<file path="config.mk">
export PLATFORM = asap7
export DESIGN_NAME = inst_fetch_queue
export DESIGN_NICKNAME = d
export VERILOG_FILES = /design/src/rtl/inst_fetch_queue_pkg.sv /design/src/rtl/inst_fetch_queue_fifo.sv /design/src/rtl/inst_fetch_queue.sv
export SDC_FILE = /design/constraint.sdc
export NUM_CORES = 1
export LEC_CHECK = 0
export ABC_AREA = 0
export BUFFER_PORTS_ARGS = -buffer_cell BUFx2_ASAP7_75t_R
export CAP_MARGIN = 5
export CORE_UTILIZATION = 65
export CORNER = TC
export DETAILED_ROUTE_END_ITERATION = 12
export PLACE_DENSITY = 0.88
export RECOVER_POWER = 50
export SETUP_SLACK_MARGIN = 30.0
export SLEW_MARGIN = 5
export SYNTH_ARGS = -nofsm -noshare
export SYNTH_HDL_FRONTEND = slang
export SYNTH_SLANG_ARGS = --single-unit
</file>
<file path="constraint.sdc">
# times in ps, capacitances in fF
create_clock -name sysCLK -period 1820 [get_ports sysCLK]
set_clock_uncertainty 20 [all_clocks]
set_input_delay 364 -clock sysCLK [delete_from_list [all_inputs] [get_ports sysCLK]]
set_output_delay 364 -clock sysCLK [all_outputs]
set_load 2 [all_outputs]
</file>
<file path="src/rtl/inst_fetch_queue_pkg.sv">
// Shared definitions for the instruction-fetch front end: FSM encodings and default widths.
package inst_fetch_queue_pkg;

   localparam int unsigned PC_W_DEF   = 16;
   localparam int unsigned INST_W_DEF = 32;
   localparam int unsigned DEPTH_DEF  = 4;

   // Fetch FSM: IDLE waits for FIFO credit, REQ fetches, FLUSH drains a stale request
   typedef enum logic [1:0] {
      FS_IDLE  = 2'd0,
      FS_REQ   = 2'd1,
      FS_FLUSH = 2'd2
   } fetch_state_e;

endpackage

</file>
<file path="src/rtl/inst_fetch_queue_fifo.sv">
// Synchronous prefetch FIFO holding {inst, pc} entries; clr empties it in one cycle.
module inst_fetch_queue_fifo #(
   parameter int unsigned WIDTH = 48,
   parameter int unsigned DEPTH = 4
) (
   input  logic                         clk,
   input  logic                         rst,
   input  logic                         clr,
   input  logic                         push,
   input  logic                         pop,
   input  logic [WIDTH-1:0]             din,
   output logic [WIDTH-1:0]             head,
   output logic [$clog2(DEPTH+1)-1:0]   count
);

   localparam int unsigned PTR_W = $clog2(DEPTH);
   localparam int unsigned CNT_W = $clog2(DEPTH+1);

   logic [WIDTH-1:0] mem [DEPTH];
   logic [PTR_W-1:0] rd_ptr;
   logic [PTR_W-1:0] wr_ptr;

   assign head = mem[rd_ptr];

   // Storage, pointers and occupancy; pointers wrap naturally since DEPTH is a power of 2
   always_ff @(posedge clk or posedge rst) begin
      if (rst) begin
         rd_ptr <= '0;
         wr_ptr <= '0;
         count  <= '0;
         for (int unsigned i = 0; i < DEPTH; i++) begin
            mem[i] <= '0;
         end
      end else if (clr) begin
         rd_ptr <= '0;
         wr_ptr <= '0;
         count  <= '0;
      end else begin
         if (push) begin
            mem[wr_ptr] <= din;
            wr_ptr      <= wr_ptr + PTR_W'(1);
         end
         if (pop) begin
            rd_ptr <= rd_ptr + PTR_W'(1);
         end
         count <= count + CNT_W'(push) - CNT_W'(pop);
      end
   end

endmodule

</file>
<file path="src/rtl/inst_fetch_queue.sv">
// Instruction-fetch front end: IMEM req/ack fetch FSM, prefetch queue, redirect flush.
module inst_fetch_queue
   import inst_fetch_queue_pkg::*;
#(
   parameter int unsigned PC_W   = PC_W_DEF,
   parameter int unsigned INST_W = INST_W_DEF,
   parameter int unsigned DEPTH  = DEPTH_DEF
) (
   input  logic              sysCLK,
   input  logic              pRST,
   output logic              imem_req,
   output logic [PC_W-1:0]   imem_addr,
   input  logic              imem_ack,
   input  logic [INST_W-1:0] imem_data,
   input  logic              redirect,
   input  logic [PC_W-1:0]   redirect_pc,
   output logic              inst_valid,
   input  logic              inst_ready,
   output logic [INST_W-1:0] inst_out,
   output logic [PC_W-1:0]   inst_pc,
   output logic [PC_W-1:0]   inst_pcnext
);

   localparam int unsigned ENT_W = INST_W + PC_W;
   localparam int unsigned CNT_W = $clog2(DEPTH+1);

   fetch_state_e      state;
   fetch_state_e      state_nx;
   logic [PC_W-1:0]   fetch_pc;
   logic [PC_W-1:0]   fetch_pc_nx;
   logic [PC_W-1:0]   addr_nx;
   logic              ack_ok;
   logic              push;
   logic              pop;
   logic [CNT_W-1:0]  count;
   logic [CNT_W-1:0]  count_after;
   logic              credit;
   logic [ENT_W-1:0]  head;

   // imem_req doubles as the outstanding flag; acks without a request are ignored
   assign ack_ok      = imem_ack & imem_req;
   assign push        = ack_ok & (state == FS_REQ) & ~redirect;
   assign pop         = inst_valid & inst_ready & ~redirect;
   assign count_after = count + CNT_W'(push) - CNT_W'(pop);
   assign credit      = (count_after < CNT_W'(DEPTH));

   // Next-state, next fetch PC and next request address; redirect overrides everything
   always_comb begin
      state_nx    = state;
      fetch_pc_nx = fetch_pc;
      addr_nx     = imem_addr;
      if (redirect) begin
         fetch_pc_nx = redirect_pc;
         if (state == FS_IDLE || ack_ok) begin
            state_nx = FS_REQ;
            addr_nx  = redirect_pc;
         end else begin
            state_nx = FS_FLUSH;
         end
      end else begin
         case (state)
            FS_IDLE: begin
               if (credit) begin
                  state_nx = FS_REQ;
                  addr_nx  = fetch_pc;
               end
            end
            FS_REQ: begin
               if (ack_ok) begin
                  fetch_pc_nx = fetch_pc + PC_W'(1);
                  addr_nx     = fetch_pc + PC_W'(1);
                  state_nx    = credit ? FS_REQ : FS_IDLE;
               end
            end
            FS_FLUSH: begin
               if (ack_ok) begin
                  state_nx = FS_REQ;
                  addr_nx  = fetch_pc;
               end
            end
            default: begin
               state_nx = FS_IDLE;
            end
         endcase
      end
   end

   // FSM state, fetch PC and registered IMEM request outputs
   always_ff @(posedge sysCLK or posedge pRST) begin
      if (pRST) begin
         state     <= FS_IDLE;
         fetch_pc  <= '0;
         imem_req  <= 1'b0;
         imem_addr <= '0;
      end else begin
         state     <= state_nx;
         fetch_pc  <= fetch_pc_nx;
         imem_req  <= (state_nx != FS_IDLE);
         imem_addr <= addr_nx;
      end
   end

   inst_fetch_queue_fifo #(
      .WIDTH (ENT_W),
      .DEPTH (DEPTH)
   ) u_fifo (
      .clk   (sysCLK),
      .rst   (pRST),
      .clr   (redirect),
      .push  (push),
      .pop   (pop),
      .din   ({imem_data, fetch_pc}),
      .head  (head),
      .count (count)
   );

   assign inst_valid  = (count != '0);
   assign inst_out    = head[ENT_W-1:PC_W];
   assign inst_pc     = head[PC_W-1:0];
   assign inst_pcnext = inst_pc + PC_W'(1);

endmodule

</file>
<file path="asap7_excerpts/config.mk">
# From asap7/config.mk (excerpt)
# The design's config.mk overrides what is set with ?=.
export DONT_USE_CELLS          = *x1p*_ASAP7* *xp*_ASAP7*
export DONT_USE_CELLS          += SDF* ICG*
export MIN_ROUTING_LAYER       ?= M2
export MIN_CLK_ROUTING_LAYER   ?= M4
export MAX_ROUTING_LAYER       ?= M7
</file>
<file path="asap7_excerpts/tech.lef">
# From asap7/lef/asap7_tech_1x_201209.lef (excerpt)
LAYER M2
  TYPE ROUTING ;
  DIRECTION HORIZONTAL ;
  WIDTH 0.018 ;
  PITCH 0.045 0.036 ;
END M2
LAYER M3
  TYPE ROUTING ;
  DIRECTION VERTICAL ;
  PITCH 0.036 ;
  WIDTH 0.018 ;
END M3
LAYER M4
  TYPE ROUTING ;
  DIRECTION HORIZONTAL ;
  PITCH 0.048 ;
  WIDTH 0.024 ;
END M4
LAYER M5
  TYPE ROUTING ;
  DIRECTION VERTICAL ;
  PITCH 0.048 ;
  WIDTH 0.024 ;
END M5
LAYER M6
  TYPE ROUTING ;
  DIRECTION HORIZONTAL ;
  PITCH 0.064 ;
  WIDTH 0.032 ;
END M6
LAYER M7
  TYPE ROUTING ;
  DIRECTION VERTICAL ;
  PITCH 0.064 ;
  WIDTH 0.032 ;
  TYPE ROUTING ;
  DIRECTION VERTICAL ;
END M7
# From asap7/lef/asap7sc7p5t_28_R_1x_220121a.lef (excerpt)
SITE asap7sc7p5t
  CLASS CORE ;
  SIZE 0.054 BY 0.270 ;
END asap7sc7p5t
</file>
<file path="asap7_excerpts/setRC.tcl">
# From asap7/setRC.tcl (excerpt)
# Resistance in kohm and capacitance in fF, per um of wire. Final timing uses extracted values instead.
set_layer_rc -layer M2 -resistance 4.62311E-02 -capacitance 1.84542E-01
set_layer_rc -layer M3 -resistance 3.63251E-02 -capacitance 1.53955E-01
set_layer_rc -layer M4 -resistance 2.03083E-02 -capacitance 1.89434E-01
set_layer_rc -layer M5 -resistance 1.93005E-02 -capacitance 1.71593E-01
set_layer_rc -layer M6 -resistance 1.18619E-02 -capacitance 1.76146E-01
set_layer_rc -layer M7 -resistance 1.25311E-02 -capacitance 1.47030E-01
set_wire_rc -signal -resistance 3.23151E-02 -capacitance 1.73323E-01
set_wire_rc -clock -resistance 5.13971E-02 -capacitance 1.44549E-01
</file>
<file path="asap7_excerpts/cells.lib">
/* Excerpt of the cell library that the flow read, with its values unchanged. It holds, for a
   selection of cell families, the type with the most instances after synthesis of run 1. Some cells
   of the worst setup path after synthesis of run 1 are included. Delay tables are given for some
   arcs of that path. Further tables are examples, with their first few index points only. Units and
   nominal conditions, the same in each file, are given once. Other cells, attributes and tables are
   omitted. */
/* asap7/lib/NLDM/asap7sc7p5t_INVBUF_RVT_TT_nldm_220122.lib.gz */
library (asap7sc7p5t_INVBUF_RVT_TT_nldm_211120) {
  delay_model : table_lookup;
  capacitive_load_unit (1,ff);
  leakage_power_unit : "1pW";
  time_unit : "1ps";
  voltage_unit : "1V";
  input_threshold_pct_fall : 50;
  input_threshold_pct_rise : 50;
  nom_temperature : 25;
  nom_voltage : 0.7;
  output_threshold_pct_fall : 50;
  output_threshold_pct_rise : 50;
  slew_lower_threshold_pct_fall : 10;
  slew_lower_threshold_pct_rise : 10;
  slew_upper_threshold_pct_fall : 90;
  slew_upper_threshold_pct_rise : 90;
  operating_conditions (PVT_0P7V_25C) {
    process : 1;
    temperature : 25;
    voltage : 0.7;
  }
  lu_table_template (delay_template_7x7_x1) {
    variable_1 : input_net_transition;
    variable_2 : total_output_net_capacitance;
  }
  cell (BUFx2_ASAP7_75t_R) {
    area : 0.0729;
    leakage_power () {
      value : 136.426;
    }
    pin (Y) {
      direction : output;
      function : "A";
      max_capacitance : 92.16;
    }
    pin (A) {
      direction : input;
      capacitance : 0.534279;
    }
  }
  cell (BUFx3_ASAP7_75t_R) {
    area : 0.08748;
    pin (Y) {
      direction : output;
      function : "A";
      max_capacitance : 92.16;
      timing () {
        related_pin : "A";
        timing_sense : positive_unate;
        timing_type : combinational;
        cell_fall (delay_template_7x7_x1) {
          index_1 ("5, 10, 20, 40, 80, 160, 320");
          index_2 ("1.44, 2.88, 5.76, 11.52, 23.04, 46.08, 92.16");
          values ( \
            "16.6395, 18.8667, 22.6254, 29.2754, 41.9648, 67.0208, 116.975", \
            "18.3329, 20.5664, 24.3236, 30.9962, 43.6936, 68.7655, 118.733", \
            "22.0225, 24.2364, 27.9728, 34.4761, 47.1618, 72.2073, 122.171", \
            "28.2286, 30.5576, 34.4179, 41.1153, 53.6814, 78.6843, 128.637", \
            "36.802, 39.3076, 43.3931, 50.3196, 63.009, 88.0221, 137.98", \
            "48.5232, 51.374, 55.7983, 62.9923, 75.8811, 100.929, 150.946", \
            "64.3952, 67.6884, 72.6856, 80.5673, 93.6845, 118.575, 168.232" \
          );
        }
      }
    }
    pin (A) {
      direction : input;
      capacitance : 0.62959;
    }
  }
}
/* asap7/lib/NLDM/asap7sc7p5t_OA_RVT_TT_nldm_211120.lib.gz */
library (asap7sc7p5t_OA_RVT_TT_nldm_211120) {
  cell (OA21x2_ASAP7_75t_R) {
    area : 0.10206;
    leakage_power () {
      value : 177.822;
    }
    pin (Y) {
      direction : output;
      function : "(A1 * B) + (A2 * B)";
      max_capacitance : 92.16;
    }
    pin (A1) {
      direction : input;
      capacitance : 0.554684;
    }
    pin (A2) {
      direction : input;
      capacitance : 0.584891;
    }
    pin (B) {
      direction : input;
      capacitance : 0.572654;
    }
  }
}
/* asap7/lib/NLDM/asap7sc7p5t_SEQ_RVT_TT_nldm_220123.lib */
library (asap7sc7p5t_SEQ_RVT_TT_nldm_220123) {
  power_lut_template (passive_power_template_7x1) {
    variable_1 : input_transition_time;
  }
  cell (DFFASRHQNx1_ASAP7_75t_R) {
    area : 0.37908;
    leakage_power () {
      value : 288.555;
    }
    pin (QN) {
      direction : output;
      function : "IQN";
      max_capacitance : 46.08;
    }
    pin (CLK) {
      direction : input;
      capacitance : 0.462899;
      internal_power () {
        when : "(!D * !RESETN * !SETN * !QN)";
        rise_power (passive_power_template_7x1) {
          index_1 ("5, 10");
          values ( \
            "0.267014, 0.264108" \
          );
        }
      }
    }
    pin (D) {
      direction : input;
      capacitance : 0.561679;
    }
    pin (RESETN) {
      direction : input;
      capacitance : 0.73979;
    }
    pin (SETN) {
      direction : input;
      capacitance : 1.07945;
    }
    ff (IQN,IQNN) {
      clear : "!SETN";
      clocked_on : "CLK";
      next_state : "!D";
      preset : "!RESETN";
    }
  }
}
/* asap7/lib/NLDM/asap7sc7p5t_SIMPLE_RVT_TT_nldm_211120.lib.gz */
library (asap7sc7p5t_SIMPLE_RVT_TT_nldm_211120) {
  lu_table_template (delay_template_7x7_x1) {
    variable_1 : input_net_transition;
    variable_2 : total_output_net_capacitance;
  }
  power_lut_template (power_template_7x7_x1) {
    variable_1 : input_transition_time;
    variable_2 : total_output_net_capacitance;
  }
  cell (AND4x1_ASAP7_75t_R) {
    area : 0.10206;
    pin (Y) {
      direction : output;
      function : "(A * B * C * D)";
      max_capacitance : 46.08;
      timing () {
        related_pin : "A";
        timing_sense : positive_unate;
        timing_type : combinational;
        cell_rise (delay_template_7x7_x1) {
          index_1 ("5, 10, 20, 40, 80, 160, 320");
          index_2 ("0.72, 1.44, 2.88, 5.76, 11.52, 23.04, 46.08");
          values ( \
            "26.4162, 30.5538, 37.5555, 49.8117, 72.9478, 118.481, 209.32", \
            "27.5484, 31.7214, 38.6715, 50.9295, 74.0567, 119.622, 210.427", \
            "30.1695, 34.3027, 41.2806, 53.5437, 76.6847, 122.23, 213.064", \
            "35.3455, 39.5415, 46.5247, 58.8428, 82.0134, 127.564, 218.403", \
            "42.5399, 46.7576, 53.8977, 66.5194, 89.9489, 135.52, 226.378", \
            "53.2209, 57.5079, 64.6794, 77.1649, 100.572, 146.763, 237.737", \
            "67.9885, 72.8673, 80.2046, 92.7084, 116.077, 162.231, 253.796" \
          );
        }
      }
    }
    pin (A) {
      direction : input;
      capacitance : 0.59462;
    }
    pin (B) {
      direction : input;
      capacitance : 0.552521;
    }
    pin (C) {
      direction : input;
      capacitance : 0.549304;
    }
    pin (D) {
      direction : input;
      capacitance : 0.567779;
    }
  }
  cell (NAND2x1_ASAP7_75t_R) {
    area : 0.08748;
    leakage_power () {
      value : 91.2355;
    }
    pin (Y) {
      direction : output;
      function : "(!A) + (!B)";
      max_capacitance : 46.08;
      internal_power () {
        related_pin : "B";
        rise_power (power_template_7x7_x1) {
          index_1 ("5, 10, 20");
          index_2 ("0.72, 1.44");
          values ( \
            "0.193895, 0.201608", \
            "0.186267, 0.19231", \
            "0.178721, 0.183319" \
          );
        }
      }
    }
    pin (A) {
      direction : input;
      capacitance : 0.990183;
    }
    pin (B) {
      direction : input;
      capacitance : 0.990331;
    }
  }
}
</file>
### Word-level counts from Yosys, hierarchy flattened

Index checks and enable logic that the tools add are counted.

* flip-flop bits (word level): 234

* add/sub/neg operators: 6
* order comparisons: 4
* equal/unequal tests: 6
* muxes and demuxes: 26
* bitwise gates (word level): 8
* reduce and logical (&&, ||, !) cells: 13

Operators with widths (number)
* bitwise mux 192 bit: 1
* two-way mux 48 bit: 3
* two-way mux 16 bit: 7
* binary-select mux 48 bit (select 2 bit): 1
* demux 48 bit (select 2 bit): 1
* case mux 16 bit (3 select lines): 1
* adder 16 x 1 -> 16 bit (second input constant): 2
* two-way mux 2 bit: 9
* nonzero test 2 bit: 5
* != test 3 bit (second input constant): 3
* >= comparator 3 bit (second input constant): 2
* inverter 2 -> 3 bit: 2
* case mux 2 bit (3 select lines): 1
* bitwise AND 1 bit: 5
* AND reduction 5 bit: 1
* adder 2 x 1 -> 2 bit (second input constant): 2
* AND reduction 2 bit: 2
* nonzero test 4 bit: 1
* adder 3 x 1 -> 3 bit: 1
* less-than comparator 3 x 1 -> 1 bit (second input constant): 1
* less-than comparator 3 bit (second input constant): 1
* two-way mux 3 bit: 1
* nonzero test 3 bit: 1
* subtractor 3 x 1 -> 3 bit: 1
* 8 further kinds: 8

### Depth between registers and ports, before layout

Gate-level depths: netlist of run 1.

* depth in word-level cells: 11
* depth in mapped cells: 10
* gate-level depth less buffers: 6

### By module

From an unflattened synthesis of run 1, not the netlist that was laid out.

* cell total of the unflattened synthesis: 1502
* area total of the unflattened synthesis: 204.587 um2

By module, submodules not included
* inst_fetch_queue_fifo: instances 1, cells an instance 1188, area each 163.821 um2, seq. area each 75.437 um2
* inst_fetch_queue: instances 1, cells an instance 314, area each 40.766 um2, seq. area each 13.268 um2

### Worst setup path after synthesis of run 1

No wires, ideal clock.

* path kind: reg-to-output
* start: register u_fifo.rd_ptr[0]
* end: output inst_pcnext[9]
* arrival: 319.4 ps
* required time: 1436.0 ps
* path slack: 1116.6 ps
* cell stages (with the launch flop): 10
* path buffers: 3
* cells stage by stage: DFFASRHQNx1 > BUFx4f > BUFx3 > NAND2x1 > OA211x2 > OA222x2 > AND4x1 > BUFx3 > AND3x1 > XOR2x2

* cells in the longest elaborated chain, start to end: 5

RTL lines
* start: declaration: RTL line inst_fetch_queue_fifo.sv:20 `logic [PTR_W-1:0] rd_ptr;`
* start signal: assignment: RTL line inst_fetch_queue_fifo.sv:44 `rd_ptr <= rd_ptr + PTR_W'(1);`
* inverter 2 -> 3 bit (not written as such): RTL line inst_fetch_queue_fifo.sv:23 `assign head = mem[rd_ptr];`
* binary-select mux 48 bit (select 2 bit): RTL line inst_fetch_queue_fifo.sv:23
* two-way mux 48 bit (not written as such) (2 in series): RTL line inst_fetch_queue_fifo.sv:23
* adder 16 x 1 -> 16 bit: RTL line inst_fetch_queue.sv:120 `assign inst_pcnext = inst_pc + PC_W'(1);`
* end: declaration: RTL line inst_fetch_queue.sv:21 `output logic [PC_W-1:0] inst_pcnext`

Every way passes these cells. The select of a mux whose other input is x is not followed.

### Use of the excerpt's cells after synthesis of run 1

Instances and area
* DFFASRHQNx1: number 234, area 88.705 um2
* NAND2x1: number 207, area 18.108 um2
* OA21x2: number 173, area 17.656 um2
* BUFx2: number 106, area 7.727 um2
* BUFx3: number 6, area 0.525 um2
* AND4x1: number 5, area 0.510 um2
* types not in the excerpt (27): number 577, area 54.792 um2
* total: number 1308, area 188.024 um2

### Worst setup path after synthesis of run 1, arc by arc

No wires, ideal clock.

* path kind: reg-to-output
* clock arrival at the launching flip-flop: 0.0 ps

Arcs
* DFFASRHQNx1: pins CLK -> QN, edges rise -> fall, input slew 0.0 ps, load 1.00 fF, arc delay 52.9 ps
* BUFx4f: pins A -> Y, edges fall -> fall, input slew 23.8 ps, load 6.58 fF, arc delay 27.9 ps
* BUFx3: pins A -> Y, edges fall -> fall, input slew 15.9 ps, load 6.13 fF, arc delay 26.9 ps
* NAND2x1: pins B -> Y, edges fall -> rise, input slew 18.3 ps, load 0.39 fF, arc delay 11.2 ps
* OA211x2: pins B -> Y, edges rise -> rise, input slew 16.2 ps, load 1.08 fF, arc delay 28.6 ps
* OA222x2: pins A1 -> Y, edges rise -> rise, input slew 12.8 ps, load 2.88 fF, arc delay 38.7 ps
* AND4x1: pins A -> Y, edges rise -> rise, input slew 22.1 ps, load 1.78 fF, arc delay 36.5 ps
* BUFx3: pins A -> Y, edges rise -> rise, input slew 23.8 ps, load 8.05 fF, arc delay 31.1 ps
* AND3x1: pins A -> Y, edges rise -> rise, input slew 27.7 ps, load 1.94 fF, arc delay 33.9 ps
* XOR2x2: pins B -> Y, edges rise -> fall, input slew 23.3 ps, load 2.00 fF, arc delay 31.6 ps

* arrival: 319.4 ps
* required time: 1436.0 ps
* path slack: 1116.6 ps

==> reports/results.tsv, run 1 <==
metric	value	unit
status	finished with violations	
failed_checks	max-capacitance violations, max-slew violations	
cts_buffers	29	
final_area	209	sq um
die-area	361	sq um
drtPass1Iterations	4	
portBuffers	134	
fp-row-count	62	
r2r_start	state[1]$_DFF_PP0_	
drive_gt1_share	36.2	%
crit_type	primary input to asynchronous set/reset pin	
power_leakage	153	nW
layout_common_cells	DFFASRHQNx1, TIEHIx1, NAND2x1	
avgViaCountPerCell	7.50	
vias	13000	
slew_violations	405	
synth_area_leaders	DFFASRHQNx1, NAND2x1, OA21x2	
hold_path_depth	1	
slew-limit-headroom	-152	%
ir_drop	0.00109	V
fp.coreArea	284	sq um
layout.nets	1652	
n_fill_cell	1420	
hold_viol_final	0	
cp-start-kind	primary input	
arrival	1128	ps
crit_chain	BUFx2 -> INVx1 -> BUFx2	
cp_slowest_cell	INVx1	
m2Wirelength	1220	um
grtUsageTotal	12.2	%
clock-root-buffer	BUFx4	
grt_pass1_wl	5920	um
crit_required	1932	ps
gp_congestion	0.550	
dr.first_iter.drc_count	349	
ys_seq_elements	234	
rr_worst_depth	6	
cp-end-kind	asynchronous set/reset pin	
m3_length	1850	um
yosys.area.top_type	DFFASRHQNx1	
cts_tree	built	
routedWlPerCell	2.12	um
dpl.hpwl	2320	um
cpPeakStageDelay	320	ps
io_pins	135	
placed_area	204	sq um
clk_latency	101	ps
clock_path_buffers	3	
cts-hold-fix-buffers	0	
grt_max_degree	152	
hold_class	flop to flop	
synth_top_area_share	47.2	%
die_w	19.0	um
routed_wirelength	3670	um
grt_pass1_vias	11900	
drc_errors	0	
period_needed	1016	ps
clkSinkCount	234	
syn_inst	1308	
syn-cell-area	188	sq um
multi_input_area	86.1	sq um
post-cts-setup-buffers	0	
pwr_density_cell	2680	nW/um^2
syn_to_final_growth	11.3	%
critical_path.max_fanout	142	
drtAntennaViolNets	0	
synth_cell_types	33	
synth_warnings	1	
syn_avg_cell_area	0.144	sq um
worst_pin_slew	805	ps
finalSetupViolations	0	
r2r_slack	1239	ps
overflow	0	
min_delay_worst_endpoint	imem_addr[15]$_DFFE_PP0P_	
period_share	55.8	%
ctsResizeCount	0	
start_util	66.2	%
diodes	0	
reg2reg_to	u_fifo.mem[177]$_DFFE_PP0P_	
timing.max_cap.violations	2	
path_clk_slew	14	ps
regArea	88.7	sq um
cp_common_cell	BUFx2	
wl_m4	506	um
die_y	19.0	um
rsz0062_at_grt	false	
yosysSeqAreaShare	47.2	%
fmax	0.984	GHz
htreeDepth	1	
min_from	imem_addr[15]$_DFFE_PP0P_	
tns	0	ps
==> worst max-delay path by stage <==
stage                                             from                     endpoint  slack (ps)  cells past startpoint
after global routing                              pRST   u_fifo.mem[37]$_DFFE_PP0P_         794                      3
after CTS                 u_fifo.rd_ptr[1]$_DFFE_PP0P_              inst_pcnext[15]         849                      9
after detailed placement                      redirect  u_fifo.mem[182]$_DFFE_PP0P_         931                      5
after floorplan                                   pRST      fetch_pc[0]$_DFFE_PP0P_         792                      1
final                                             pRST  u_fifo.mem[114]$_DFFE_PP0P_         804                      3
after global placement                        redirect  u_fifo.mem[186]$_DFFE_PP0P_         939                      5
==> per-layer routing <==
metal	track usage [%]	vias up	part of all wire [%]
M4	2.58	106	14
M5	2.19	0	2.5
M6	0	0	0
M3	25.5	1028	50
M7	0	-	0
M2	29.5	7186	33
M1	-	4658	-
==> layout make-up <==
type	count	share of cell area [%]
Clock inverter	2	0.0906
Timing Repair Buffer	143	5.05
Tie cell	234	4.89
Multi-Input combinational cell	857	41.2
Sequential cell	234	42.4
Clock buffer	36	2.56
Inverter	100	2.10
Tap cell	124	1.73
==> power by group <==
part	switching, mW	total (mW)	internal [mW]
sequential	0.0343	0.228	0.194
clock	0.0510	0.106	0.0553
combinational	0.108	0.227	0.119
total	0.193	0.561	0.368
==> logic make-up (layout without fill, tap and decap cells) <==
kind of cell           after synthesis  in the layout  share of synthesized area (%)
buffers and inverters              216            281                           7.00
XOR/XNOR                            35             35                           3.02
AO/OA/AOI/OAI                      421            421                           23.9
AND/OR/NAND/NOR                    401            401                           18.9
flip-flops                         234            234                           47.2
other                                1            234                         0.0233
==> critical path: cells and delay by family <==
family	cells	cell delay (ps)
buffers and inverters	3	656
==> state kept, by name, summed over array words and instances, names as in the netlist <==
register       count
u_fifo.rd_ptr      2
state              2
imem_addr         16
u_fifo.mem       192
u_fifo.count       3
imem_req           1
fetch_pc          16
u_fifo.wr_ptr      2
==> cell usage after synthesis <==
master and count:
TIEHIx1 1, DFFASRHQNx1 234, OA22x2 1, AND3x1 17, INVx1 99, OR2x2 86
XNOR2x1 4, AO21x1 69, BUFx3 6, AO222x2 1, BUFx6f 2, AND4x1 5
OR3x1 24, OA211x2 69, BUFx2 106, AO22x1 1, NOR3x1 1, OA21x2 173
NOR2x1 11, INVx2 1, AO32x1 7, AND5x1 4, OAI21x1 54, XNOR2x2 20
XOR2x2 11, AOI21x1 42, AND2x2 36, OR4x1 7, OR5x1 3, AOI211x1 2
NAND2x1 207, OA222x2 2, BUFx4f 2
==> metrics by stage <==
step / hold WS (ps) / setup WS [ps] / std cells / power, mW / utilization [%]
detailed placement: 37.7 / 931 / 1692 / 0.456 / 71.9
finish: 37.5 / 804 / 1730 / 0.561 / 73.7
floorplan: 35.3 / 792 / 1541 / 0.413 / -
global route: 39.0 / 794 / 1730 / 0.580 / 73.7
CTS: 37.8 / 849 / 1730 / 0.561 / 73.8
global placement: 36.9 / 939 / 1692 / 0.453 / 71.9
Power figures use the tool's default switching activity.
==> inputs of run 2 (changes only) <==
CORE_UTILIZATION = 54   (was 65)
PLACE_DENSITY = 0.78   (was 0.88)
clock period = 930 ps   (was 1820 ps; I/O delays follow)
==> run 2 against run 1 <==
  * The flow still finishes with violations (max-capacitance violations, max-slew violations)
  * Combinational power is 96% higher
  * Hold slack worse by 0.19 ps
  * Clock-buffer cell count is 11 higher
  * Die area is 18% higher
  * Critical path depth stayed put
  * Critical endpoint is now u_fifo.mem[43]$_DFFE_PP0P_
  * Largest power group unchanged
==> reports/results.tsv, run 2 (synthesis gave the netlist of run 1 again) <==
metric	value	unit
status	finished with violations	
failed_checks	max-capacitance violations, max-slew violations	
drive_gt1_share	36.7	%
cts-hold-fix-buffers	0	
overflow	0	
routed_wirelength	3680	um
cts_buffers	28	
grtUsagem4	2.17	%
critical_path.top_delay_family	buffers and inverters	
crit_type	primary input to asynchronous set/reset pin	
fmax	1.26	GHz
critical_path.max_fanout	167	
worst_pin_slew	866	ps
regArea	88.7	sq um
pwr_density_cell	5350	nW/um^2
portBuffers	134	
cp-start-kind	primary input	
power_leakage	156	nW
arrival	909	ps
critPathBufInv	3	
fp.coreArea	342	sq um
clk_latency	100	ps
htreeDepth	1	
rsz0062_at_grt	false	
hold_viol_final	0	
m2Wirelength	1340	um
die_w	20.7	um
placed_area	205	sq um
layout.cells.non_filler	1754	
clock_path_buffers	3	
avgViaCountPerCell	7.30	
ctsResizeCount	0	
diodes	0	
crit_required	1044	ps
syn_to_final_growth	12.4	%
multi_input_area	86.1	sq um
routedWlPerCell	2.10	um
post-cts-setup-buffers	0	
drtAntennaViolNets	0	
drc_errors	0	
p_switching	0.379	mW
cpPeakStageDelay	317	ps
top_regs	u_fifo.mem: 192 flops, fetch_pc: 16 flops, imem_addr: 16 flops	
hold_class	flop to flop	
switching_share	33.6	%
final_area	211	sq um
vias	12800	
grt_pass1_vias	11600	
tns	0	ps
cp_slowest_cell	BUFx2	
grtUsageTotal	10.1	%
wl_m4	348	um
drtPass1Iterations	4	
m3_length	1880	um
grt_max_degree	168	
timing.max_cap.violations	2	
p_clk_share	21.3	%
io_pins	135	
clkSinkCount	234	
grt_pass1_wl	5800	um
pwr-share-seq	39.4	%
clock-root-buffer	BUFx4	
top_usage_layer	M2	
dpl.hpwl	2370	um
power	1.13	mW
start_util	55.0	%
die-area	427	sq um
ir_drop	0.00135	V
layout_common_cells	DFFASRHQNx1, TIEHIx1, NAND2x1	
cp_common_cell	BUFx2	
n_fill_cell	1773	
slew-limit-headroom	-171	%
period_share	85.5	%
die_y	20.7	um
cp-end-kind	asynchronous set/reset pin	
fp-row-count	68	
gp_congestion	0.549	
power_frac_comb	39.3	%
largest_reg_flops	192	
finalSetupViolations	0	
regMostFlops	u_fifo.mem	
grt_util_m2	24.0	%
crit_chain	BUFx2 -> INVx1 -> BUFx2	
cts_tree	built	
dr.first_iter.drc_count	290	
grtUsagem3	21.3	%
slew_violations	237	
period_needed	795	ps
layout.nets	1654	
path_clk_slew	16	ps
p_int	0.750	mW
dp.cells	1707	
==> run 2: cell types whose count changed in the layout (fill, tap and decap cells not counted), sizes merged <==
cell	delta
BUF	+14
INV	-2
==> run 2: cell type report <==
type / count / share of cell area, %
sequential: 234 / 42.0
timing repair buffer: 146 / 5.21
tap: 136 / 1.88
inverter: 100 / 2.08
tie: 234 / 4.84
multi-input combinational: 857 / 40.7
clock buffer: 47 / 3.30
==> run 2: worst paths after layout <==
check / startpoint / endpoint / slack [ps] / depth (start not counted)
worst max register to register: state[1]$_DFF_PP0_ / u_fifo.mem[120]$_DFFE_PP0P_ / 425 / 6
worst min register to register: u_fifo.mem[107]$_DFFE_PP0P_ / u_fifo.mem[107]$_DFFE_PP0P_ / 37 / 1
min in group asynchronous: pRST / fetch_pc[7]$_DFFE_PP0P_ / 212 / 2
max in group sysCLK: u_fifo.rd_ptr[0]$_DFFE_PP0P_ / inst_pcnext[9] / 154 / 8
worst min-delay path: u_fifo.mem[107]$_DFFE_PP0P_ / u_fifo.mem[107]$_DFFE_PP0P_ / 37 / 1
worst max-delay path: pRST / u_fifo.mem[43]$_DFFE_PP0P_ / 135 / 3
==> run 2: power groups by stage <==
stage               Combinational [mW]  Sequential, mW  Clock, mW
floorplan                        0.368           0.440          0
global placement                 0.440           0.448          0
detailed placement               0.444           0.449          0
CTS                              0.446           0.444      0.243
global route                     0.464           0.450      0.252
finish                           0.444           0.445      0.241
==> run 2: metal layers <==
layer / share of wire, % / vias to the layer above
M1: - / 4671
M2: 36 / 7268
M3: 51 / 758
M4: 9.5 / 114
M5: 2.9 / 0
M6: 0 / 0
M7: 0 / -
==> run 2: worst reg2reg max path: cells and delay by family, from the launching register on <==
kind | cells | stage delay [ps]
simple gates | 3 | 239
buf+inv | 2 | 118
flops | 1 | 83
compound gates | 1 | 25
==> run 2: through the flow <==
step	util [%]	setup slack [ps]	hold WS (ps)
finish	61.8	135	37.4
global route	61.8	133	38.6
detailed placement	59.8	269	37.9
global placement	59.8	274	37.2
floorplan	-	79.8	35.3
CTS	61.9	162	37.6
==> inputs of run 3 (changes only) <==
CORE_UTILIZATION = 60   (was 54)
PLACE_DENSITY = 0.82   (was 0.78)
clock period = 840 ps   (was 930 ps; I/O delays follow)
==> run 3 against run 2 <==
  * The run still ends with max-capacitance violations, max-slew violations unresolved
  * Largest power group unchanged
  * Cell count down 0.23%
  * Register-to-register slack got worse by 79 ps
  * Clock power up 5%
  * Critical path type unchanged
  * Routed wire length down 0.46%
  * Sequential share of layout area is 0.084 points higher
  * Highest routed layer unchanged
  * Hold slack lost 0.40 ps
  * Utilization rose by 6.3 points
==> reports/results.tsv, run 3 (synthesis gave the netlist of run 1 again) <==
metric	value	unit
status	finished with violations	
failed_checks	max-capacitance violations, max-slew violations	
syn_to_final_growth	12.2	%
htreeDepth	1	
routed_wirelength	3660	um
finalSetupViolations	0	
regMostFlops	u_fifo.mem	
pwr_density_cell	5860	nW/um^2
rr_worst_depth	6	
slew_violations	203	
diodes	0	
power_leakage	156	nW
r2r_start	state[1]$_DFF_PP0_	
clk_latency	100	ps
largest_reg_flops	192	
period_share	88.6	%
slew-limit-headroom	-145	%
start_util	60.7	%
layout.nets	1656	
p_clk_share	20.5	%
clock-root-buffer	BUFx4	
drive_gt1_share	36.7	%
clock_path_buffers	3	
vias	12900	
pwr-share-seq	39.9	%
cp_slowest_cell	INVx1	
cts_tree	built	
hold_class	flop to flop	
grt_pass1_wl	5880	um
hold_path_depth	1	
cp-startpoint	pRST	
cts-hold-fix-buffers	0	
fmax	1.34	GHz
overflow	0	
power_frac_comb	39.6	%
grt_max_degree	152	
top_regs	u_fifo.mem: 192 flops, fetch_pc: 16 flops, imem_addr: 16 flops	
path_clk_slew	16	ps
cts_buffers	29	
power	1.24	mW
crit_chain	BUFx2 -> INVx1 -> BUFx2 -> BUFx3	
r2r_slack	345	ps
gp_congestion	0.549	
die-area	388	sq um
routedWlPerCell	2.09	um
reg2reg_to	u_fifo.mem[50]$_DFFE_PP0P_	
fp.coreArea	310	sq um
min_from	u_fifo.mem[109]$_DFFE_PP0P_	
clkSinkCount	234	
grtUsageTotal	11.4	%
post-cts-setup-buffers	0	
critical_path.max_fanout	104	
place_ws	213	ps
fp-row-count	65	
crit_required	942	ps
period_needed	744	ps
portBuffers	134	
dpl.hpwl	2320	um
drc_errors	0	
cpPeakStageDelay	287	ps
p_int	0.816	mW
cp_common_cell	BUFx2	
n_fill_cell	1635	
hold_viol_final	0	
p_switching	0.419	mW
arrival	847	ps
io_pins	135	
regArea	88.7	sq um
drtPass1Iterations	3	
placed_area	205	sq um
switching_share	33.9	%
multi_input_area	86.1	sq um
min_delay_worst_endpoint	u_fifo.mem[109]$_DFFE_PP0P_	
avgViaCountPerCell	7.37	
cp-start-kind	primary input	
crit_type	primary input to asynchronous set/reset pin	
setup_ws	95.6	ps
final_area	211	sq um
grt_pass1_vias	11700	
rsz0062_at_grt	false	
drtAntennaViolNets	0	
die_y	19.7	um
timing.max_cap.violations	2	
worst_pin_slew	783	ps
tns	0	ps
ctsResizeCount	0	
layout_common_cells	DFFASRHQNx1, TIEHIx1, NAND2x1	
die_w	19.7	um
dr.first_iter.drc_count	355	
ir_drop	0.00147	V
cp-end-kind	asynchronous set/reset pin	
-- run 3: layer usage --
metal	routed length, um	global-route usage, %	vias to the layer above
M2	1270	27.4	7240
M4	446	2.79	98
M1	-	-	4675
M3	1860	23.6	888
M6	0	0	0
M5	86	1.87	0
M7	0	0	-
-- run 3: final cells by class --
type / instances / share of cell area [%]
Tie cell: 234 / 4.85
Timing Repair Buffer: 147 / 5.29
Multi-Input combinational cell: 857 / 40.8
Tap cell: 130 / 1.80
Clock inverter: 1 / 0.0415
Sequential cell: 234 / 42.0
Inverter: 100 / 2.08
Clock buffer: 47 / 3.07
-- run 3: worst max-delay path by stage --
stage | cells past startpoint | to
after floorplan | 9 | inst_pcnext[9]
after global placement | 8 | inst_pcnext[9]
after detailed placement | 8 | inst_pcnext[9]
after CTS | 8 | inst_pcnext[9]
after global routing | 4 | u_fifo.mem[178]$_DFFE_PP0P_
final | 4 | u_fifo.mem[126]$_DFFE_PP0P_
-- run 3: worst max-delay path, delay by kind of cell --
family	cells	cell delay (ps)
buf+inv	4	612
-- run 3: power groups by stage --
stage | clock network, mW | logic (mW) | registers [mW]
2_1_floorplan | 0 | 0.407 | 0.485
6_report | 0.253 | 0.490 | 0.493
5_1_grt | 0.267 | 0.514 | 0.498
3_5_place_dp | 0 | 0.490 | 0.498
3_3_place_gp | 0 | 0.486 | 0.496
4_1_cts | 0.255 | 0.492 | 0.492
-- run 3: per-stage QoR --
stage                     instances  hold WS [ps]  util [%]
after floorplan                1541          35.3         -
after global placement         1701          37.1      66.0
after detailed placement       1701          37.7      66.0
after CTS                      1749          37.5      68.1
after global routing           1750          39.1      68.1
final                          1750          37.0      68.1
